**src/rtl/adc_pwr_pkg.sv**
```systemverilog
// Shared state encoding, command codes and helpers for the ADC power/calibration sequencer.
package adc_pwr_pkg;

    localparam int STATE_W = 4;

    typedef enum logic [STATE_W-1:0] {
        ST_OFF       = 4'd0,
        ST_ADC_WARM  = 4'd1,
        ST_ANA_WARM  = 4'd2,
        ST_INIT_WR   = 4'd3,
        ST_INIT_WARM = 4'd4,
        ST_CAL_REQ   = 4'd5,
        ST_CAL       = 4'd6,
        ST_DES_EN    = 4'd7,
        ST_SAMPLING  = 4'd8,
        ST_DIS_IDLE  = 4'd9,
        ST_IDLE      = 4'd10,
        ST_WAKE      = 4'd11,
        ST_DIS_CAL   = 4'd12,
        ST_SHUTDOWN  = 4'd13
    } state_e;

    localparam logic [7:0] CMD_ON    = 8'h4F;  // "O"
    localparam logic [7:0] CMD_OFF   = 8'h6F;  // "o"
    localparam logic [7:0] CMD_SLEEP = 8'h53;  // "S"
    localparam logic [7:0] CMD_WAKE  = 8'h57;  // "W"
    localparam logic [7:0] CMD_CAL   = 8'h43;  // "C"

    // Where each register-write state goes once the serial writer reports completion
    function automatic state_e reg_done_target(input state_e s);
        case (s)
            ST_INIT_WR:  reg_done_target = ST_INIT_WARM;
            ST_DES_EN:   reg_done_target = ST_SAMPLING;
            ST_DIS_IDLE: reg_done_target = ST_IDLE;
            ST_DIS_CAL:  reg_done_target = ST_CAL_REQ;
            default:     reg_done_target = ST_OFF;
        endcase
    endfunction

endpackage

```
**src/rtl/adc_seq_timer.sv**
```systemverilog
// Up-counter with synchronous clear and a combinational terminal-count compare.
module adc_seq_timer #(
    parameter int W = 24
) (
    input  logic         Clock,
    input  logic         Reset,
    input  logic         i_clear,
    input  logic [W-1:0] i_terminal,
    output logic         o_hit
);

    logic [W-1:0] r_count;

    // Count up every cycle; restart from zero on reset or clear
    always_ff @(posedge Clock) begin
        if (Reset || i_clear) begin
            r_count <= {W{1'b0}};
        end else begin
            r_count <= r_count + {{(W-1){1'b0}}, 1'b1};
        end
    end

    assign o_hit = (r_count == i_terminal);

endmodule

```
**src/rtl/adc_power_sequencer.sv**
```systemverilog
// ADC rail / DES / calibration sequencer with timeouts, retries and a sticky fault.
// Optional periodic recalibration in SAMPLING when ADC_PWR_SEQ_AUTO_RECAL_EN is defined.
module adc_power_sequencer
    import adc_pwr_pkg::*;
#(
    parameter int TIMER_W         = 24,
    parameter int ADC_WARM_CYC    = 256,
    parameter int ANALOG_WARM_CYC = 1048576,
    parameter int INIT_WARM_CYC   = 128,
    parameter int WAKE_CYC        = 128,
    parameter int SHUTDN_CYC      = 256,
    parameter int REG_TIMEOUT_CYC = 65536,
    parameter int CAL_TIMEOUT_CYC = 4194304,
    parameter int CAL_RETRIES     = 2
`ifdef ADC_PWR_SEQ_AUTO_RECAL_EN
    , parameter int RECAL_PERIOD_CYC = 2**23
`endif
) (
    input  logic       Clock,
    input  logic       Reset,
    input  logic       CmdValid,
    input  logic [7:0] Cmd,
    input  logic       OutToADCEnable,
    input  logic       Sleep,
    input  logic       WakeUp,
    input  logic       CalRunning,
    input  logic       RegWriteDone,
    output logic       ADCPower,
    output logic       AnalogPower,
    output logic       PinEnable,
    output logic       RegInitReq,
    output logic       DesEnableReq,
    output logic       DesDisableReq,
    output logic [3:0] State,
    output logic       Sampling,
    output logic       Fault
);

    state_e             r_state;
    state_e             w_next;
    logic [2:0]         r_retries;
    logic [2:0]         w_retries_next;
    logic               r_fault;
    logic               w_fault_next;
    logic [TIMER_W-1:0] w_terminal;
    logic               w_hit;
    logic               w_recal_hit;
    logic               w_cal_event;
    logic               r_adc_power;
    logic               r_analog_power;
    logic               r_reg_init_req;
    logic               r_des_enable_req;
    logic               r_des_disable_req;
    logic               r_sampling;

    wire w_cmd_on    = CmdValid && (Cmd == CMD_ON);
    wire w_cmd_off   = CmdValid && (Cmd == CMD_OFF);
    wire w_cmd_sleep = CmdValid && (Cmd == CMD_SLEEP);
    wire w_cmd_wake  = CmdValid && (Cmd == CMD_WAKE);
    wire w_cmd_cal   = CmdValid && (Cmd == CMD_CAL);

    assign w_cal_event = (r_state == ST_CAL_REQ) ? CalRunning : !CalRunning;

    // Per-state terminal count for the shared dwell / timeout timer
    always_comb begin
        w_terminal = {TIMER_W{1'b1}};
        case (r_state)
            ST_ADC_WARM:  w_terminal = TIMER_W'(ADC_WARM_CYC - 1);
            ST_ANA_WARM:  w_terminal = TIMER_W'(ANALOG_WARM_CYC - 1);
            ST_INIT_WARM: w_terminal = TIMER_W'(INIT_WARM_CYC - 1);
            ST_WAKE:      w_terminal = TIMER_W'(WAKE_CYC - 1);
            ST_SHUTDOWN:  w_terminal = TIMER_W'(SHUTDN_CYC - 1);
            ST_INIT_WR, ST_DES_EN, ST_DIS_IDLE, ST_DIS_CAL:
                          w_terminal = TIMER_W'(REG_TIMEOUT_CYC - 1);
            ST_CAL_REQ, ST_CAL:
                          w_terminal = TIMER_W'(CAL_TIMEOUT_CYC - 1);
            default:      w_terminal = {TIMER_W{1'b1}};
        endcase
    end

    adc_seq_timer #(.W(TIMER_W)) u_state_timer (
        .Clock      (Clock),
        .Reset      (Reset),
        .i_clear    (w_next != r_state),
        .i_terminal (w_terminal),
        .o_hit      (w_hit)
    );

`ifdef ADC_PWR_SEQ_AUTO_RECAL_EN
    logic w_recal_tick;

    adc_seq_timer #(.W(TIMER_W)) u_recal_timer (
        .Clock      (Clock),
        .Reset      (Reset),
        .i_clear    (r_state != ST_SAMPLING),
        .i_terminal (TIMER_W'(RECAL_PERIOD_CYC - 1)),
        .o_hit      (w_recal_tick)
    );

    assign w_recal_hit = w_recal_tick && (r_state == ST_SAMPLING);
`else
    assign w_recal_hit = 1'b0;
`endif

    // Next state, retry count and fault; global shutdown outranks every other event
    always_comb begin
        w_next         = r_state;
        w_retries_next = r_retries;
        w_fault_next   = r_fault;
        if ((r_state != ST_OFF) && (r_state != ST_SHUTDOWN) && (w_cmd_off || !OutToADCEnable)) begin
            w_next = ST_SHUTDOWN;
        end else begin
            case (r_state)
                ST_OFF: begin
                    if (w_cmd_on) begin
                        w_next       = ST_ADC_WARM;
                        w_fault_next = 1'b0;
                    end else begin
                        w_next = ST_OFF;
                    end
                end
                ST_ADC_WARM:  w_next = w_hit ? ST_ANA_WARM : ST_ADC_WARM;
                ST_ANA_WARM:  w_next = w_hit ? ST_INIT_WR : ST_ANA_WARM;
                ST_WAKE:      w_next = w_hit ? ST_DES_EN : ST_WAKE;
                ST_SHUTDOWN:  w_next = w_hit ? ST_OFF : ST_SHUTDOWN;
                ST_INIT_WARM: begin
                    if (w_hit) begin
                        w_next         = ST_CAL_REQ;
                        w_retries_next = 3'd0;
                    end else begin
                        w_next = ST_INIT_WARM;
                    end
                end
                ST_INIT_WR, ST_DES_EN, ST_DIS_IDLE, ST_DIS_CAL: begin
                    if (RegWriteDone) begin
                        w_next         = reg_done_target(r_state);
                        w_retries_next = (r_state == ST_DES_EN) ? 3'd0 : r_retries;
                    end else if (w_hit) begin
                        w_next       = ST_SHUTDOWN;
                        w_fault_next = 1'b1;
                    end else begin
                        w_next = r_state;
                    end
                end
                ST_CAL_REQ, ST_CAL: begin
                    if (w_cal_event) begin
                        w_next = (r_state == ST_CAL_REQ) ? ST_CAL : ST_DES_EN;
                    end else if (w_hit && (r_retries < 3'(CAL_RETRIES))) begin
                        w_next         = ST_DIS_CAL;
                        w_retries_next = r_retries + 3'd1;
                    end else if (w_hit) begin
                        w_next       = ST_SHUTDOWN;
                        w_fault_next = 1'b1;
                    end else begin
                        w_next = r_state;
                    end
                end
                ST_SAMPLING: begin
                    if (w_cmd_sleep || Sleep) begin
                        w_next = ST_DIS_IDLE;
                    end else if (w_cmd_cal || w_recal_hit) begin
                        w_next = ST_DIS_CAL;
                    end else begin
                        w_next = ST_SAMPLING;
                    end
                end
                ST_IDLE:  w_next = (w_cmd_wake || WakeUp) ? ST_WAKE : ST_IDLE;
                default:  w_next = ST_OFF;
            endcase
        end
    end

    // State, bookkeeping and outputs registered from the next-state decode
    always_ff @(posedge Clock) begin
        if (Reset) begin
            r_state           <= ST_OFF;
            r_retries         <= 3'd0;
            r_fault           <= 1'b0;
            r_adc_power       <= 1'b0;
            r_analog_power    <= 1'b0;
            r_reg_init_req    <= 1'b0;
            r_des_enable_req  <= 1'b0;
            r_des_disable_req <= 1'b0;
            r_sampling        <= 1'b0;
        end else begin
            r_state           <= w_next;
            r_retries         <= w_retries_next;
            r_fault           <= w_fault_next;
            r_adc_power       <= (w_next != ST_OFF);
            r_analog_power    <= OutToADCEnable && (w_next != ST_OFF) &&
                                 (w_next != ST_ADC_WARM) && (w_next != ST_SHUTDOWN);
            r_reg_init_req    <= (w_next == ST_INIT_WR);
            r_des_enable_req  <= (w_next == ST_DES_EN);
            r_des_disable_req <= (w_next == ST_DIS_IDLE) || (w_next == ST_DIS_CAL);
            r_sampling        <= (w_next == ST_SAMPLING);
        end
    end

    assign ADCPower      = r_adc_power;
    assign AnalogPower   = r_analog_power;
    assign PinEnable     = r_analog_power;
    assign RegInitReq    = r_reg_init_req;
    assign DesEnableReq  = r_des_enable_req;
    assign DesDisableReq = r_des_disable_req;
    assign State         = r_state;
    assign Sampling      = r_sampling;
    assign Fault         = r_fault;

endmodule
```
**config.mk**
```make
export PLATFORM = ihp-sg13g2
export DESIGN_NAME = adc_power_sequencer
export DESIGN_NICKNAME = d
export VERILOG_FILES = /design/src/rtl/adc_pwr_pkg.sv /design/src/rtl/adc_seq_timer.sv /design/src/rtl/adc_power_sequencer.sv
export SDC_FILE = /design/constraint.sdc
export NUM_CORES = 1
export LEC_CHECK = 0
export BUFFER_PORTS_ARGS = -buffer_cell sg13g2_buf_2
export CORE_UTILIZATION = 27
export DETAILED_ROUTE_END_ITERATION = 8
export PLACE_DENSITY_LB_ADDON = 0.2
export SYNTH_ARGS = -nofsm -noshare
export SYNTH_HDL_FRONTEND = slang
export SYNTH_HIERARCHICAL = 1
export SYNTH_SLANG_ARGS = --single-unit
```
**constraint.sdc**
```tcl
create_clock -name Clock -period 3.31 [get_ports Clock]
set_input_delay 0.331 -clock Clock [delete_from_list [all_inputs] [get_ports Clock]]
set_output_delay 0.331 -clock Clock [all_outputs]
set_load 0.01 [all_outputs]
```
==> results of run 1 <==
==> state kept, by name (all words and copies together) (netlist names) <==
name and cells:
u_state_timer/r_count 24, w_terminal 5, State 4, r_retries 3
ADCPower 1, AnalogPower 1, DesDisableReq 1, DesEnableReq 1
Fault 1, RegInitReq 1, Sampling 1
==> synthesized netlist by cell type (all sizes together) <==
| master | number |
|---|---|
| and4 | 4 |
| and3 | 6 |
| or2 | 9 |
| o21ai | 25 |
| mux2 | 5 |
| or4 | 6 |
| a22oi | 6 |
| nand3b | 2 |
| inv | 6 |
| nand3 | 14 |
| xnor2 | 18 |
| nor4 | 14 |
| tiehi | 2 |
| nor2b | 7 |
| nand2 | 27 |
| nand2b | 11 |
| a21oi | 28 |
| nand4 | 13 |
| and2 | 17 |
| xor2 | 23 |
| a221oi | 6 |
| dfrbpq | 43 |
| nor3 | 10 |
| or3 | 12 |
| nor2 | 30 |
| buf | 28 |
| a21o | 7 |
==> worst reg2reg max path: stages, from the launching register on <==
cell      delay (ps)
dfrbpq_1         310
xor2_1           120
nor4_1           180
nand4_1          140
nor3_1           410
buf_1            210
or4_1            130
nand3_1          290
o21ai_1          170
a221oi_1         120
a21o_1           130
or2_1            170
buf_1            150
buf_1            150
nor2_1            80
==> worst min-delay path by stage <==
stage	slack [ps]	depth (start not counted)	from	end
finish	270	1	r_retries[2]	r_retries[2]
detailed placement	270	1	r_retries[2]	r_retries[2]
global placement	270	1	r_retries[2]	r_retries[2]
CTS	270	2	Reset	r_retries[0]
global route	270	2	Reset	r_retries[0]
floorplan	260	1	r_retries[2]	r_retries[2]
==> metal layers <==
layer | share of wire (%) | GRT usage [%]
Metal3 | 42 | 6.93
Metal5 | 0 | 0
Metal4 | 2.6 | 0.109
Metal2 | 55 | 12.0
==> power groups by stage <==
stage | logic [mW] | clock network, mW | registers, mW
CTS | 0.623 | 0.358 | 0.822
global placement | 0.618 | 0 | 0.828
floorplan | 0.544 | 0 | 0.823
detailed placement | 0.619 | 0 | 0.829
finish | 0.623 | 0.344 | 0.821
global route | 0.697 | 0.379 | 0.828
==> cell families (layout without fill, tap and decap cells) <==
| family | Yosys count | count (layout) | synth area share, % |
|---|---|---|---|
| AO/OA/AOI/OAI | 72 | 72 | 12.5 |
| XOR/XNOR | 41 | 41 | 10.3 |
| other | 2 | 50 | 0.252 |
| AND/OR/NAND/NOR | 182 | 182 | 30.4 |
| multiplexers | 5 | 5 | 1.57 |
| flip-flops | 43 | 43 | 36.5 |
| buffers and inverters | 34 | 76 | 8.43 |
==> cell type report <==
type                            count  area [um^2]  area share (%)
Clock inverter                      5         27.2           0.428
Inverter                            6         32.7           0.514
Clock buffer                        9          212            3.34
Timing Repair Buffer               56          455            7.16
Multi-Input combinational cell    300         3160            49.7
Tie cell                           50          363            5.71
Sequential cell                    43         2110            33.1
==> metrics by stage <==
| step | setup slack [ps] | total power, mW |
|---|---|---|
| detailed placement | 404 | 1.45 |
| CTS | 409 | 1.80 |
| global placement | 505 | 1.45 |
| finish | 441 | 1.79 |
| global route | 142 | 1.90 |
| floorplan | 1020 | 1.37 |
==> run metrics, run 1 <==
CP required=3360 ps; Clk pwr share=19.3%; Routed Antenna Nets=0; Worst-Margin Slew=slightly below 500 ps; CP startpoint=w_terminal[8]; layout net count=482; CP top delay family=simple AND/OR/NAND/NOR gates; Setup CP Type=register to register; Well Taps=0; crit path cell chain=xor2_1 > nor4_1 > nand4_1 > nor3_1 > buf_1 > or4_1 > nand3_1 > o21ai_1 > a221oi_1 > a21o_1 > or2_1 > buf_1 > buf_1 > nor2_1; DR vias=2786; Die X-Extent=~180 um; Initial DRT Pass Iterations=4; Worst setup SP type=register; Metal4 WL=roughly 280 um; final critical-path share of the clock period=just under 90%; TNS Setup=0 ps; # port buffers=27; 1st-iter DRT viols=204; DIE AREA=32800 um^2; Slowest Stage Delay on Critical Path=between 400 and 500 ps; Final Wtd Congestion=between 0.5 and 0.6; Metal3 wire length=4560 um; Most Frequent Cell on Critical Path=buf_1; CTS Hold Bufs=0; Yosys top cell area share=36.5%; vias in the first global route=2872; Post-Syn Area=5770 um^2; IO Pins=28; Vert. Die Dim=181 um; Reg-to-Reg Start=w_terminal[8]; RR Endpoint=u_state_timer/r_count[1]; effective utilization at floorplan=around 28%; DPL Wire Length=8570 um; Final Instance Count excl. Fillers=469; Slew Viols, Final=0; Tightest Hold Check Type=register to register; status=finished, final reports clean; Clock transition at path regs=around 30 ps; post-layout minimum cycle time=2870 ps; DRC viols=0; Pleak=roughly 920 nW; P&R area growth vs syn=10.2%; Slowest cell on crit path=nor3_1; WHS=274 ps; DR WL/cell=23.1 um; post-place instance area=6120 um^2; flops & latches, synth=43; clock buffer count from CTS=9; Placed Cells=455; Synth cell types=35; Setup Skew=3.97 ps; RSZ-0062 raised after global routing=no; Flop pwr share=45.9%; Synth Warn #=4; H-tree levels=3; Max FO, Critical Path=8; critical path depth=14; CTS Root Buffer Type=buf_8; cell internal pwr=1.24 mW; Avg Inst Size Synth=15.2 um^2; initial antenna violation count=0; Ant. Diodes=0; r2r worst-path depth=14; largest net degree at the start of global routing=9; worst skew pair latency=170 ps; Area contributors post-synth=dfrbpq_1 37%, xor2_1 5.8%, xnor2_1 4.5%, a21oi_1 4.4%, o21ai_1 3.9%; crit end category=register; final setup violation count=0; grt ovf=0; register area share after synthesis=between 30% and 40%; R2R Setup Slk=440 ps; Metal2 WL=6010 um; Core Rows=38; fraction of layout cells with a size suffix above 1=approximately 9%; Critical Path Sink=u_state_timer/r_count[1]; Mapped Cells=379; commonest non-fill, non-tap cell in the layout=tiehi; most frequent cells in the layout=50 x tiehi, 43 x dfrbpq_1, 30 x nor2_1, 29 x buf_1, 28 x a21oi_1; Max Clock Freq=349 MHz; slew margin rel.=80.7%; Resized cells post-CTS=0; Buf/Inv on CP=3; CTS Buffer Depth=2; max-fanout violation count=0; Net Sw Power=about 0.55 mW; Sw Ratio=30.6%; clock tree sinks=43; Total Routing Usage GR=around 4.6%; first-pass GRT wire length=17800 um; Filler cells=roughly 1400; Setup Buffers After CTS=0; core area=21000 um^2; max-cap violations=0; P per Cell Area=281 nW/um^2; logic gate share of total power=34.8%; Yosys top cell by area=dfrbpq_1; final core area utilization=30.3%; worst path arrival time=2920 ps; routed vias/inst=5.94; VDD IR max=2.03 mV; CTS tree=built; cell area after layout=about 6400 um^2; Hold Fails Final Rpt=0; total wire length=10900 um
Power figures use the tool's default switching activity.
==> run 2, diff against run 1 <==
CELL_PAD_IN_SITES_DETAIL_PLACEMENT = 1   (was default)
CELL_PAD_IN_SITES_GLOBAL_PLACEMENT = 2   (was default)
==> run 2 against run 1 <==
  * Flip-flop and latch count unchanged
  * Register-to-register slack better by 30 ps
  * Die area unchanged
  * Core utilization about the same
  * Largest power group unchanged
  * Via count down 1.7%
  * Critical endpoint is now u_state_timer/r_count[17]
  * Clock power up 2%
  * Cell count down 0.21%
  * Count of clock-buffer cells in the layout unchanged
  * First-iteration DRC count down 8.8%
  * Cell area about the same
==> run metrics, run 2 (synthesis results as in run 1) <==
first-pass GRT wire length=roughly 20000 um; Resized cells post-CTS=0; effective utilization at floorplan=~28%; CTS tree=built; largest net degree at the start of global routing=9; vias in the first global route=2967; P per Cell Area=284 nW/um^2; Setup Buffers After CTS=0; Max FO, Critical Path=8; hold depth=1; Setup CP Type=register to register; Ant. Diodes=0; # port buffers=27; worst path arrival time=2880 ps; CP required=around 3400 ps; DR WL/cell=approximately 26 um; grt ovf=0; max-fanout violation count=0; r2r worst-path depth=16; Initial DRT Pass Iterations=4; CTS Hold Bufs=0; Slew Viols, Final=0; status=finished, final reports clean; Most Frequent Cell on Critical Path=buf_1; RR Endpoint=u_state_timer/r_count[17]; routed vias/inst=5.85; layout net count=~480; Worst-Margin Slew=approximately 410 ps; post-layout minimum cycle time=2840 ps; Die X-Extent=around 180 um; hold path start=r_retries[2]; Final Wtd Congestion=0.494; Clock transition at path regs=30 ps; DIE AREA=32800 um^2; initial antenna violation count=0; DPL Wire Length=around 9500 um; total wire length=12000 um; TNS Setup=0 ps; final critical-path share of the clock period=85.7%; clock tree sinks=43; Routed Antenna Nets=0; R2R Setup Slk=470 ps; CTS Root Buffer Type=buf_8; Tightest Hold Check Type=register to register; Total Routing Usage GR=5.15%; critical path depth=16; Biggest register=u_state_timer/r_count; P&R area growth vs syn=10.2%; DR vias=2739; clock buffer count from CTS=9; VDD IR max=2.94 mV; crit path cell chain=xor2_1 > nor4_1 > nand4_1 > nor3_1 > buf_2 > buf_1 > and2_1 > a221oi_1 > nand2_1 > nand3_1 > nor2_1 > a22oi_1 > a21o_1 > or2_1 > buf_1 > a21oi_1; Largest register FFs=24; IO Pins=28; 1st-iter DRT viols=186; commonest non-fill, non-tap cell in the layout=tiehi; Pleak=891 nW; Slowest Stage Delay on Critical Path=350 ps; max-cap violations=0; H-tree levels=3; most frequent cells in the layout=50 x tiehi, 43 x dfrbpq_1, 30 x nor2_1, 29 x buf_2, 28 x a21oi_1; Well Taps=0; crit end category=register; Worst setup SP type=register; Slowest cell on crit path=nor3_1; post-route setup slack=474 ps; worst skew pair latency=170 ps; Reg-to-Reg Start=w_terminal[8]; RSZ-0062 raised after global routing=no; Vert. Die Dim=181 um; core area=21000 um^2; Buf/Inv on CP=3; Filler cells=between 1500 and 2000; DRC viols=0; slew margin rel.=83.6%; pre-CTS WS=~400 ps; Hold Fails Final Rpt=0; Core Rows=38; CTS Buffer Depth=2; Setup Skew=3.41 ps; fraction of layout cells with a size suffix above 1=9.40%; CP top delay family=simple AND/OR/NAND/NOR gates; final setup violation count=0; Max Clock Freq=353 MHz; Hold EP=r_retries[2]
## run 2: cell count changes in the layout (fill, tap and decap cells not counted)
cell / before / now
buf_2: 27 / 29
buf_1: 29 / 26
## run 2: through the flow
step / util (%) / total power [mW] / instance area (um^2) / hold slack (ps) / std cells
after detailed placement: 29.2 / 1.47 / 6120 / 271 / 454
after CTS: 30.3 / 1.83 / 6360 / 281 / 468
after floorplan: - / 1.37 / 6120 / 255 / 427
final: 30.3 / 1.80 / 6360 / 274 / 468
after global routing: 30.3 / 1.92 / 6360 / 295 / 468
after global placement: 29.2 / 1.46 / 6120 / 265 / 454
## run 2: power by group
part,switching [mW],total [mW],internal [mW]
sequential,0.0435,0.824,0.780
clock,0.146,0.351,0.204
combinational,0.372,0.627,0.255
## run 2: area by class of cell
cell class / count / area [um^2] / share of cell area [%]
inverter: 6 / 32.7 / 0.514
multi-input combinational: 300 / 3160 / 49.8
sequential: 43 / 2110 / 33.1
clock buffer: 9 / 212 / 3.34
timing repair buffer: 55 / 452 / 7.11
tie: 50 / 363 / 5.71
clock inverter: 5 / 27.2 / 0.428
## run 2: metal layers
| metal | vias to the layer above | routed length, um | GRT usage (%) |
|---|---|---|---|
| Metal2 | 1234 | 6920 | 13.7 |
| Metal5 | - | 4 | 0 |
| Metal1 | 1488 | - | - |
| Metal3 | 15 | 4960 | 7.53 |
| Metal4 | 2 | 62 | 0.0683 |
## run 2: how the worst max path moves through the flow
stage	from	slack [ps]	end
after floorplan	u_state_timer/r_count[4]	1020	u_state_timer/r_count[12]
after global placement	w_terminal[8]	460	u_state_timer/r_count[23]
after detailed placement	w_terminal[8]	400	u_state_timer/r_count[21]
after CTS	w_terminal[8]	390	u_state_timer/r_count[17]
after global routing	w_terminal[8]	60	u_state_timer/r_count[17]
final	w_terminal[8]	470	u_state_timer/r_count[17]
==> run 3, diff against run 2 <==
ABC_AREA = 1   (was default)
CORE_UTILIZATION = 38   (was 27)
==> run 3 against run 2 <==
  * Flip-flop and latch count unchanged
  * Combinational power down 11%
  * Register-to-register slack worse by 50 ps
  * Cell area down 9.4%
  * Critical path type unchanged
  * Largest cell class unchanged
  * Highest routed layer is now Metal4
==> run metrics, run 3 <==
WHS=282 ps; initial antenna violation count=0; Core Rows=29; CTS Buffer Depth=2; max-fanout violation count=0; effective utilization at floorplan=39.9%; Slew Viols, Final=0; DIE AREA=about 22000 um^2; VDD IR max=~6.6 mV; slew margin rel.=86.5%; Yosys top cell by area=dfrbpq_1; grt ovf=0; Area contributors post-synth=dfrbpq_1 42%, nor2_1 9.0%, nand2_1 8.0%, nor3_1 6.7%, xor2_1 4.9%; Sw Ratio=between 30% and 40%; total wire length=10100 um; P per Cell Area=283 nW/um^2; Flop pwr share=between 50% and 60%; Post-synth top cells=62 x nor2_1, 55 x nand2_1, 43 x dfrbpq_1, 42 x inv_1, 37 x nor3_1; crit path cell chain=xnor2_1 > nand4_1 > nor3_1 > nand4_1 > nor2_1 > nor2_1 > inv_1 > a21oi_1 > nor3_1 > nand3_1 > xnor2_1 > nand3_1 > nor2_1 > inv_1 > buf_1 > nor3_1; Resized cells post-CTS=0; cell internal pwr=1.09 mW; Setup Buffers After CTS=0; H-tree levels=3; layout net count=approximately 470; Setup Skew=3.66 ps; TNS Setup=0 ps; Slowest cell on crit path=nand3_1; pre-CTS WS=463 ps; RSZ-0062 raised after global routing=no; post-route setup slack=419 ps; Biggest register=u_state_timer/r_count; Setup CP Type=register to register; commonest non-fill, non-tap cell in the layout=nor2_1; flops & latches, synth=43; CP required=3390 ps; most frequent cells in the layout=62 x nor2_1, 55 x nand2_1, 51 x tiehi, 47 x inv_1, 43 x dfrbpq_1; Mapped Cells=371; Total Routing Usage GR=approximately 6.6%; Tot Pwr=around 1.6 mW; Final Wtd Congestion=between 0.4 and 0.5; Net Sw Power=0.541 mW; max-cap violations=0; post-layout minimum cycle time=2890 ps; Synth Warn #=4; Clock transition at path regs=roughly 50 ps; cell area after layout=5760 um^2; Tightest Hold Check Type=input pin to register; clock buffer count from CTS=9; Placed Cells=~450; Hold Fails Final Rpt=0; final setup violation count=0; Synth cell types=28; register area share after synthesis=42.2%; Ant. Diodes=0; Buf/Inv on CP=3; Max Clock Freq=between 300 and 400 MHz; final core area utilization=46.0%; crit end category=register; worst path arrival time=between 2000 and 3000 ps; status=finished, final reports clean; IO Pins=28; Yosys top cell area share=a little over two fifths; vias in the first global route=around 2700; fraction of layout cells with a size suffix above 1=16.1%; # port buffers=27; core area=12500 um^2; Post-Syn Area=5000 um^2; final critical-path share of the clock period=87.3%; DR vias=2485; Largest register FFs=24; DPL Wire Length=slightly above 8000 um; Avg Inst Size Synth=13.5 um^2; Vert. Die Dim=150 um; Die X-Extent=150 um; P&R area growth vs syn=15.2%; CTS tree=built; CTS Hold Bufs=0; Worst-Margin Slew=~340 ps; Well Taps=0; CP top delay family=simple AND/OR/NAND/NOR gates; CTS Root Buffer Type=buf_4; largest net degree at the start of global routing=9; Slowest Stage Delay on Critical Path=320 ps; 1st-iter DRT viols=123; DRC viols=0; Clk pwr share=14.0%; worst skew pair latency=230 ps; R2R Setup Slk=approximately 420 ps; Initial DRT Pass Iterations=4; Main synth FF type=dfrbpq_1; DR WL/cell=21.9 um; Pleak=387 nW; logic gate share of total power=~34%; most frequent cell after synthesis=nor2_1; first-pass GRT wire length=16800 um; Routed Antenna Nets=0; clock tree sinks=43; Max FO, Critical Path=8; post-place instance area=around 5600 um^2; routed vias/inst=5.39; Final Instance Count excl. Fillers=461; Worst setup SP type=register
[run 3: cell types whose count changed after synthesis, moves of 8 or more]
cell and change:
a21oi_1 -20, and2_1 -17, inv_1 +36, nand2_1 +30, nand2_2 +10, nand3_1 +10, nor2_1 +32, nor2_2 +8
nor3_1 +27, o21ai_1 -20, or2_1 -8, or3_1 -11, xnor2_1 -8
[run 3: worst reg2reg max path: cells and delay by family, from the launching register on]
| kind | cells | stage delay, ps |
|---|---|---|
| DFF | 1 | 300 |
| AOI/OAI and AO/OA | 1 | 60 |
| buffers and inverters | 3 | 410 |
| and+or+nand+nor | 10 | 1650 |
| xor gates and xnor gates | 2 | 320 |
[run 3: worst paths after layout]
kind | endpoint | start | cells after the start
setup / recovery | u_state_timer/r_count[1] | w_terminal[8] | 16
hold / removal | AnalogPower | OutToADCEnable | 3
setup reg to reg | u_state_timer/r_count[1] | w_terminal[8] | 16
hold reg to reg | r_retries[2] | r_retries[2] | 2
[run 3: kinds of logic after synthesis]
logic type	count (synthesis)	synth area share (%)
buffers and inverters	53	6.54
AND/OR/NAND/NOR	231	40.2
flip-flops	43	42.2
XOR/XNOR	27	7.84
AO/OA/AOI/OAI	15	2.94
other	2	0.290
[run 3: per-layer routing]
metal | GRT usage, % | vias up | routed length, um
Metal1 | - | 1345 | -
Metal2 | 15.9 | 1113 | 5230
Metal3 | 11.1 | 27 | 4730
Metal4 | 0 | 0 | 126
Metal5 | 0 | - | 0
[run 3: final cells by class]
| type | count | area, um^2 |
|---|---|---|
| tie | 51 | 370 |
| clock buffer | 9 | 131 |
| sequential | 43 | 2110 |
| multi-input combinational | 273 | 2550 |
| clock inverter | 5 | 27.2 |
| timing repair buffer | 31 | 274 |
| fill | 966 | 6770 |
| inverter | 49 | 298 |
[run 3: power groups by stage]
stage / clock [mW] / sequential [mW] / combinational [mW]
floorplan: 0 / 0.850 / 0.394
global placement: 0 / 0.858 / 0.557
detailed placement: 0 / 0.860 / 0.559
CTS: 0.242 / 0.850 / 0.562
global route: 0.260 / 0.856 / 0.634
finish: 0.228 / 0.848 / 0.555
